$ cat src/rtl/mem_access_pkg.sv
// mem_access_pkg: shared encodings for the memory access sequencer.
// Request kinds as seen on req_kind, the sequencer state enum and the
// latency counter width.
package mem_access_pkg;

    typedef enum logic [1:0] {
        KIND_FETCH = 2'b00,
        KIND_LOAD  = 2'b01,
        KIND_STORE = 2'b10,
        KIND_RSVD  = 2'b11
    } kind_t;

    typedef enum logic [1:0] {
        ST_IDLE   = 2'b00,
        ST_ACCESS = 2'b01,
        ST_DONE   = 2'b10
    } state_t;

    localparam int LAT_CNT_W = 4;

endpackage : mem_access_pkg

$ cat src/rtl/mem_access_unit.sv
// mem_access_unit: sequences one fetch/load/store at a time between the
// multi-cycle controller and the unified instruction/data memory.
// Optional build macro MEM_ACCESS_MISALIGN_TRAP_EN: when defined, a request
// whose byte address is not word aligned completes immediately with err;
// when undefined, the low two address bits are cleared and the access runs.
module mem_access_unit
    import mem_access_pkg::*;
#(
    parameter int READ_LAT = 1,
    parameter int DATA_W   = 32,
    parameter int ADDR_W   = 32
) (
    input  logic              clk,
    input  logic              reset,
    input  logic              req_valid,
    output logic              req_ready,
    input  logic [1:0]        req_kind,
    input  logic [ADDR_W-1:0] req_addr,
    input  logic [DATA_W-1:0] req_wdata,
    output logic [ADDR_W-1:0] mem_addr,
    output logic [DATA_W-1:0] mem_wdata,
    output logic              mem_read,
    output logic              mem_write,
    input  logic [DATA_W-1:0] mem_rdata,
    output logic [DATA_W-1:0] ir,
    output logic [DATA_W-1:0] mdr,
    output logic              done,
    output logic              err
);

    state_t               state;
    state_t               state_nxt;
    kind_t                kind;
    logic [LAT_CNT_W-1:0] lat_cnt;
    logic                 err_q;
    logic                 accept;
    logic                 bad_req;
    logic [ADDR_W-1:0]    addr_in;
    logic                 is_read;
    logic                 last_read;
    logic                 access_end;

`ifdef MEM_ACCESS_MISALIGN_TRAP_EN
    assign bad_req = (req_kind == KIND_RSVD) || (req_addr[1:0] != 2'b00);
    assign addr_in = req_addr;
`else
    logic unused_addr_lsbs;
    assign unused_addr_lsbs = ^req_addr[1:0];
    assign bad_req = (req_kind == KIND_RSVD);
    assign addr_in = {req_addr[ADDR_W-1:2], 2'b00};
`endif

    assign accept     = req_valid && req_ready;
    assign is_read    = (kind == KIND_FETCH) || (kind == KIND_LOAD);
    assign last_read  = (lat_cnt == LAT_CNT_W'(READ_LAT - 1));
    // A store always lasts a single ACCESS cycle; reads last READ_LAT cycles.
    assign access_end = is_read ? last_read : 1'b1;
    assign err        = done && err_q;

    // Next-state and strobe decode; strobes are pure functions of state so
    // they fall together with the asynchronous state reset.
    always_comb begin
        // NOTE: every output gets a default before the case so no path leaves
        // a signal unassigned, which would otherwise infer a latch.
        state_nxt = state;
        req_ready = 1'b0;
        mem_read  = 1'b0;
        mem_write = 1'b0;
        done      = 1'b0;
        case (state)
            ST_IDLE: begin
                req_ready = 1'b1;
                if (req_valid) begin
                    state_nxt = bad_req ? ST_DONE : ST_ACCESS;
                end
            end
            ST_ACCESS: begin
                mem_read  = is_read;
                mem_write = (kind == KIND_STORE);
                if (access_end) begin
                    state_nxt = ST_DONE;
                end
            end
            ST_DONE: begin
                done      = 1'b1;
                state_nxt = ST_IDLE;
            end
            default: state_nxt = ST_IDLE;
        endcase
    end

    // State register.
    always_ff @(posedge clk or negedge reset) begin
        // NOTE: clocked state uses non-blocking assignments so every register
        // samples pre-edge values regardless of block evaluation order.
        if (!reset) begin
            state <= ST_IDLE;
        end else begin
            state <= state_nxt;
        end
    end

    // Request capture on accept; held until the next accept.
    always_ff @(posedge clk or negedge reset) begin
        if (!reset) begin
            kind      <= KIND_FETCH;
            mem_addr  <= '0;
            mem_wdata <= '0;
            err_q     <= 1'b0;
        end else if (accept) begin
            kind      <= kind_t'(req_kind);
            mem_addr  <= addr_in;
            mem_wdata <= req_wdata;
            err_q     <= bad_req;
        end
    end

    // Read latency counter: cleared on accept, advanced through ACCESS.
    always_ff @(posedge clk or negedge reset) begin
        if (!reset) begin
            lat_cnt <= '0;
        end else if (accept) begin
            lat_cnt <= '0;
        end else if (state == ST_ACCESS && !access_end) begin
            lat_cnt <= lat_cnt + 1'b1;
        end
    end

    // Capture read data into IR or MDR on the edge ending the last read cycle.
    always_ff @(posedge clk or negedge reset) begin
        // NOTE: IR and MDR are ordinary registers and are reset, so an
        // interrupted access leaves a zero IR, which decodes as a NOP.
        if (!reset) begin
            ir  <= '0;
            mdr <= '0;
        end else if (state == ST_ACCESS && is_read && last_read) begin
            if (kind == KIND_FETCH) begin
                ir <= mem_rdata;
            end else begin
                mdr <= mem_rdata;
            end
        end
    end

endmodule : mem_access_unit

$ cat config.mk
export PLATFORM = asap7
export DESIGN_NAME = mem_access_unit
export DESIGN_NICKNAME = d
export VERILOG_FILES = /design/src/rtl/mem_access_pkg.sv /design/src/rtl/mem_access_unit.sv
export SDC_FILE = /design/constraint.sdc
export NUM_CORES = 1
export LEC_CHECK = 0
export BUFFER_PORTS_ARGS = -buffer_cell BUFx2_ASAP7_75t_R
export CORE_MARGIN = 1
export CORE_UTILIZATION = 45
export CORNER = BC
export CTS_BUF_LIST = BUFx16f_ASAP7_75t_R
export DETAILED_ROUTE_END_ITERATION = 12
export PLACE_DENSITY = 0.73
export SYNTH_ARGS = -nofsm -noshare
export SYNTH_HDL_FRONTEND = slang
export SYNTH_SLANG_ARGS = --single-unit
export TNS_END_PERCENT = 20
$ cat constraint.sdc
# times in ps, capacitances in fF
create_clock -name clk -period 435 [get_ports clk]
set_input_delay 108.75 -clock clk [delete_from_list [all_inputs] [get_ports clk]]
set_output_delay 108.75 -clock clk [all_outputs]
set_load 5 [all_outputs]
After elaboration in Yosys (flattened, before gate mapping)
Index checks and enable logic that the tools add are counted.
- flip-flop bits (word level): 135
- input bits: 101
- output and inout bits: 133
- logic and storage cells: 42
- add/sub/neg operators: 1
- equal/unequal tests: 7
- multiplexer cells: 11
- bitwise logic cells: 1
- reduce and logical (&&, ||, !) cells: 14
- operators with widths (kind ; count):
    2-to-1 mux 4 bit ; 2
    == test 2 bit (second input constant) ; 3
    2-to-1 mux 2 bit ; 3
    AND reduction 2 bit ; 3
    logical AND 1 bit ; 5
    2-to-1 mux 1 bit ; 5
    adder 4 x 1 -> 4 bit (second input constant) ; 1
    == test 2 x 1 -> 1 bit (second input constant) ; 2
    logical NOT 2 bit ; 2
    logical NOT 4 bit ; 1
    inequality test 2 bit (second input constant) ; 2
    one-hot mux 2 bit (2 select lines) ; 1
    nonzero test 2 bit ; 1
    logical NOT 1 bit ; 1
    logical OR 1 bit ; 1
    NOT 1 bit ; 1

Depth between registers and ports, before layout
Gate-level depths: netlist of the first run.
- depth in word-level cells: 7
- mapped depth: 7
- depth with buffers taken out: 4

Worst setup path before layout of the first run
No wires, ideal clock.
- kind: in2reg
- start point: input req_valid
- end point: register mem_addr[26]
- data arrival time: 204.9 ps
- slack: 215.3 ps
- cell stages on the path: 5
- buffers on the path: 2
- cells stage by stage: AND3x1 -> BUFx2 -> BUFx2 -> AND2x2 -> AO21x1
- longest elaborated chain between the ends: 1
- RTL lines (what ; line ; RTL):
    from (decl) ; mem_access_unit.sv:15 ; input logic req_valid,
    logical AND 1 bit ; mem_access_unit.sv:53 ; assign accept = req_valid && req_ready;
    to (signal assigned) ; mem_access_unit.sv:112 ; mem_addr <= addr_in;
    to (decl) ; mem_access_unit.sv:20 ; output logic [ADDR_W-1:0] mem_addr,
Every way passes these cells.
A chain may end at the register's enable or synchronous reset.

Worst setup path after layout of the first run
- start point: register state[0]
- end point: output mem_read
- longest elaborated chain between the ends: 2
- RTL lines (what ; line ; RTL):
    from (decl) ; mem_access_unit.sv:31 ; state_t state;
    from (signal assigned) ; mem_access_unit.sv:99 ; state <= state_nxt;
    == test 2 x 1 -> 1 bit ; mem_access_unit.sv:70 ; case (state)
    2-to-1 mux 1 bit ; mem_access_unit.sv:70 ;
    to (decl) ; mem_access_unit.sv:22 ; output logic mem_read,
Every way passes these cells.

==> impl_metrics.yaml, run 1 <==
floorplan:
  initial_utilization_pct: 45.60
  io_pins: 234
  rows: 51
  dieArea_sq_um: 252.4
  die_x_um: 15.89
  die_h_um: 15.89
  coreArea_sq_um: 190.4
routing:
  wl_m2_um: 657
  routed_wl_um: 1794
  via_count: 6165
  dr_wl_m4_um: 278
  drc: 0
  antenna_left: 0
  routed_via_density: 5.811
  drtIter0Drc: 186
  dr.pass1.iters: 4
  avgRoutedWirePerCell_um: 1.691
  wl_m3_um: 739
critical_path:
  path_cells: "INVx1 -> AND3x1 -> BUFx2"
  critical_path.top_delay_family: "flip-flops"
  cp-start-kind: "flip-flop"
  path_buf_inv: 2
  crit_required_ps: 326
  critPathKind: "reg -> out"
  slowest_stage: "DFFASRHQNx1"
  end_kind: "output pin"
  worstPathArrival_ps: 182
  slowest_delay_ps: 59
  critPathMaxFanout: 9
power:
  power_mw: 2.432
  power.share.sequential_pct: 33.4
  pwr-share-comb_pct: 42.1
  sw_frac_of_total_pct: 38.35
  p_int_mw: 1.499
  p_leak_nw: 53.12
  power_frac_clock_pct: 24.6
  power_density_nw_per_um2: 20890
  switching_power_mw: 0.9327
  ir_worst_vdd_v: 0.004927
timing:
  fin_crit_sh_pct: 66.92
  rsz0062_at_grt: "false"
  worstMarginPinSlew_ps: 159.6
  max_slew_margin_pct: 50.12
  skew_ps: 4.624
  hold-worst-slack_ps: 47.90
  hold_violations: 0
  max_freq_mhz: 3435
  setup_viol: 0
  slew_violations: 0
  finalCriticalPeriod_ps: 291.1
  fin_ws_ps: 143.9
  finalSetupTns_ps: 0
cts:
  cts_resized: 0
  cts_setup_buffers: 0
  cts_buffer_depth: 2
  hold_buffers: 0
  clkTransAtPathRegs_ps: 9
  clk_latency_ps: 46
  cts_max_level: 4
  cts_tree: "done"
  cts_made_buffers: 17
  cts_root_buf: "BUFx16f"
  clock_sinks: 135
global_routing:
  busiest_layer: "M2"
  grt_use_total_pct: 8.730
  grt-ovfl-total: 0
  grt_max_degree: 55
  m4_usage_pct: 5.323
  grt_pass1_vias: 5904
  globalRoutem3Util_pct: 14.72
  grt_pass1_wl_um: 2822
  m2_usage_pct: 19.85
synth:
  synth_area_sq_um: 86.80
  synth_warnings: 1
  post_synth_num_cell_types: 22
  syn_avg_cell_area_sq_um: 0.1481
  synthesis.instances: 586
  ys_seq_elements: 135
  seq_area_frac_synth_pct: 58.96
final_layout:
  fin_area_sq_um: 116.4
  drive_gt1_share_pct: 41.50
  diodes: 0
  final_cells: 1061
  nets: 1047
  area_growth_pct: 34.15
  final_util_pct: 61.17
  fillers: 1072
placed_design:
  dp_cells: 1029
  gp_congestion: 0.5521
  post_dp_cell_area_sq_um: 109.9
  place_ws_ps: 176.4
  io_buffer_count: 229
  dp_hpwl_um: 1316
hold_path:
  hp-class: "reg -> reg"
outcome:
  outcome: "complete, no violations"
run:
  drv_cap: 0
-- synth_stat cells --
library cell	instances	share of area, %
DFFASRHQNx1	135	59
INVx1	133	6.7
AO21x1	74	7.5
AND2x2	67	6.8
NOR2x1	65	6.6
AO21x2	56	6.6
BUFx2	14	1.2
BUFx3	9	0.91
AND3x1	7	0.71
BUFx12f	6	1.8
NAND2x1	4	0.40
AND4x1	2	0.24
AND5x1	2	0.27
BUFx6f	2	0.34
OA211x2	2	0.27
OR5x1	2	0.27
OR2x2	1	0.10
OR3x1	1	0.10
OR4x1	1	0.12
TIEHIx1	1	0.050
TIELOx1	1	0.050
XNOR2x2	1	0.18
-- tightest hold or removal path, stage by stage, from the launching register on --
cell and delay, ps:
DFFASRHQNx1 37, INVx1 7, AO21x1 15
-- state kept, by name, indices dropped and copies added, names as in the netlist --
register	count
ir	32
mdr	32
mem_wdata	32
mem_addr	30
lat_cnt	4
kind	2
state	2
err_q	1
-- cell usage in the layout, fill, tap and decap left out, drive strengths merged --
cell,Yosys,final
OR5,2,2
OR4,1,1
AND3,7,7
OA211,2,2
BUF,31,254
OR3,1,1
INV,133,148
XNOR2,1,1
NAND2,4,4
DFFASRHQN,135,135
TIELO,1,2
AND4,2,2
AND5,2,2
AND2,67,67
AO21,130,130
TIEHI,1,135
NOR2,65,65
OR2,1,1
-- kinds of logic (layout without fill, tap and decap cells) --
group,Yosys count,count (layout),synth area share (%)
AND/OR/NAND/NOR,152,152,15.50
other,2,137,0.1008
XOR/XNOR,1,1,0.1848
flip-flops,135,135,58.96
AO/OA/AOI/OAI,132,132,14.31
buffers and inverters,164,402,10.94
-- power groups by stage --
stage                     sequential, mW  combinational (mW)  clock, mW
after detailed placement           0.819                1.03          0
after floorplan                    0.806               0.760          0
final                              0.812                1.02      0.597
after global placement             0.817                1.02          0
after CTS                          0.813                1.03      0.602
after global routing               0.822                1.06      0.619
-- metal layers --
metal  vias to the layer above  part of all wire [%]
M1                        2346                     -
M5                           0                   6.6
M3                         429                    41
M4                         125                    15
M7                           -                     0
M2                        3265                    37
M6                           0                     0
-- final timing paths --
path	from	to	slack, ps	cells past startpoint
max in group asynchronous	reset	kind[1]$_DFFE_PN0P_	274	2
worst max register to register	lat_cnt[0]$_DFFE_PN0P_	ir[26]$_DFFE_PN0P_	166	4
worst max-delay path	state[0]$_DFFE_PN0P_	mem_read	144	3
worst min-delay path	mem_wdata[5]$_DFFE_PN0P_	mem_wdata[5]$_DFFE_PN0P_	48	2
min in group asynchronous	reset	mdr[20]$_DFFE_PN0P_	73	1
worst min register to register	mem_wdata[5]$_DFFE_PN0P_	mem_wdata[5]$_DFFE_PN0P_	48	2
-- area by class of cell --
type                            instances  area (sq um)  area share [%]
Clock buffer                           17         5.453           4.683
Clock inverter                         15         1.108          0.9517
Inverter                              133         5.817           4.996
Multi-Input combinational cell        285         26.39           22.66
Sequential cell                       135         51.18           43.95
Tap cell                              102         2.974           2.554
Tie cell                              137         5.992           5.147
Timing Repair Buffer                  237         17.53           15.05
(Power assumes the default switching activity.)
==> run 2: changes to the inputs <==
Clock period 435 ps to 271 ps, I/O delays scaled along.
==> impl_metrics.yaml, run 2 (same netlist as run 1, synthesis figures left out) <==
cts:
  cts_made_buffers: 17
  clkTransAtPathRegs_ps: 9
  cts_root_buf: "BUFx16f"
  hold_buffers: 0
  cts_buffer_depth: 2
  clk_latency_ps: 47
  cts_resized: 0
  cts_tree: "done"
  cts_max_level: 4
  clock_sinks: 135
  cts_setup_buffers: 0
timing:
  slew_violations: 0
  rsz0062_at_grt: "false"
  worstMarginPinSlew_ps: 117.5
  finalCriticalPeriod_ps: 249.9
  setup_viol: 0
  fin_crit_sh_pct: 92.23
  max_freq_mhz: 4001
  max_slew_margin_pct: 63.29
  finalSetupTns_ps: 0
  hold_violations: 0
  skew_ps: 5.700
critical_path:
  slowest_stage: "DFFASRHQNx1"
  rrSetupSlack_ps: 53
  end_kind: "output pin"
  worstPathArrival_ps: 182
  slowest_delay_ps: 60
  worst_r2r_path_depth: 4
  timing.rr.start: "lat_cnt[1]$_DFFE_PN0P_"
  cp-start-kind: "flip-flop"
  crit_required_ps: 203
  critPathMaxFanout: 9
  critical_path.top_delay_family: "flip-flops"
  path_buf_inv: 2
  critPathKind: "reg -> out"
  rr_endpoint: "ir[17]$_DFFE_PN0P_"
  path_cells: "INVx1 -> AND4x1 -> BUFx2"
floorplan:
  coreArea_sq_um: 190.4
  die_h_um: 15.89
  io_pins: 234
  rows: 51
  dieArea_sq_um: 252.4
  initial_utilization_pct: 45.60
  die_x_um: 15.89
final_layout:
  fillers: 1068
  drive_gt1_share_pct: 41.76
  largest_registers: "ir x32, mdr x32, mem_wdata x32"
  area_growth_pct: 35.23
  final_cell_mix: "BUFx2, DFFASRHQNx1, TIEHIx1"
  seq_area_sq_um: 51.18
  diodes: 0
  multiInputGateArea_sq_um: 26.39
  final_common_cell: "BUFx2"
  fin_area_sq_um: 117.4
  nets: 1053
placed_design:
  gp_congestion: 0.5587
  dp_hpwl_um: 1333
  post_dp_cell_area_sq_um: 110.6
  io_buffer_count: 229
power:
  ir_worst_vdd_v: 0.009629
  p_leak_nw: 54.15
  power_density_nw_per_um2: 33510
  power_mw: 3.933
routing:
  dr_wl_m4_um: 282
  wl_m2_um: 674
  antenna_left: 0
  wl_m3_um: 724
  drc: 0
  dr.pass1.iters: 4
  via_count: 6128
  routed_via_density: 5.743
  routed_wl_um: 1794
  drtIter0Drc: 114
  avgRoutedWirePerCell_um: 1.681
global_routing:
  grt_max_degree: 47
  grt_pass1_wl_um: 2821
  grt_use_total_pct: 8.749
  grt-ovfl-total: 0
  grt_pass1_vias: 5828
outcome:
  outcome: "complete, no violations"
hold_path:
  hp-class: "in -> async"
run:
  drv_cap: 0
==> run 2: cell count changes in the layout (fill, tap and decap cells not counted), sizes merged <==
cell  previous run  this run
BUF            254       260
==> run 2: final cells by class <==
| cell class | count | share of cell area, % |
|---|---|---|
| well taps | 102 | 2.534 |
| tie cells | 137 | 5.106 |
| flip-flops and latches | 135 | 43.60 |
| clock inverters | 15 | 1.093 |
| repair buffers | 243 | 15.58 |
| clock buffers | 17 | 4.646 |
| inverters | 133 | 4.957 |
| multi-input cells | 285 | 22.48 |
==> run 2: through the flow <==
step,std cells,worst slack [ps],hold slack [ps],utilization [%]
CTS,1067,23.50,32.67,61.66
finish,1067,21.07,34.57,61.66
detailed placement,1035,63.43,47.60,58.12
global placement,1035,65.01,47.54,58.12
floorplan,721,89.92,46.53,-
global route,1067,13.79,35.10,61.66
==> run 2: routing by layer <==
layer	GRT usage (%)	vias up	share of wire (%)
M1	-	2358	-
M2	20.19	3230	38
M3	14.59	418	40
M4	6.068	122	16
M5	3.142	0	6.2
M6	0	0	0
M7	0	-	0
==> run 2: how the worst max path moves through the flow <==
stage	start	end	slack, ps	depth (start not counted)
5_1_grt	state[0]$_DFFE_PN0P_	mem_read	14	3
6_report	state[0]$_DFFE_PN0P_	mem_write	21	3
3_5_place_dp	lat_cnt[0]$_DFFE_PN0P_	ir[13]$_DFFE_PN0P_	63	4
3_3_place_gp	lat_cnt[0]$_DFFE_PN0P_	ir[18]$_DFFE_PN0P_	65	4
4_1_cts	state[0]$_DFFE_PN0P_	mem_write	24	3
2_1_floorplan	lat_cnt[0]$_DFFE_PN0P_	ir[11]$_DFFE_PN0P_	90	5
==> run 2: worst reg2reg max path: cells and delay by family (launching register included) <==
kind                   cells  stage delay, ps
AND/OR/NAND/NOR            2              88
flip-flops                 1              49
buffers and inverters      1              33
AO/OA/AOI/OAI              1              32
==> run 2: where the power goes <==
group / switching, mW / leakage (nW) / internal [mW]
combinational: 0.964 / 32.3 / 0.683
clock: 0.378 / 6.49 / 0.604
sequential: 0.174 / 15.3 / 1.13
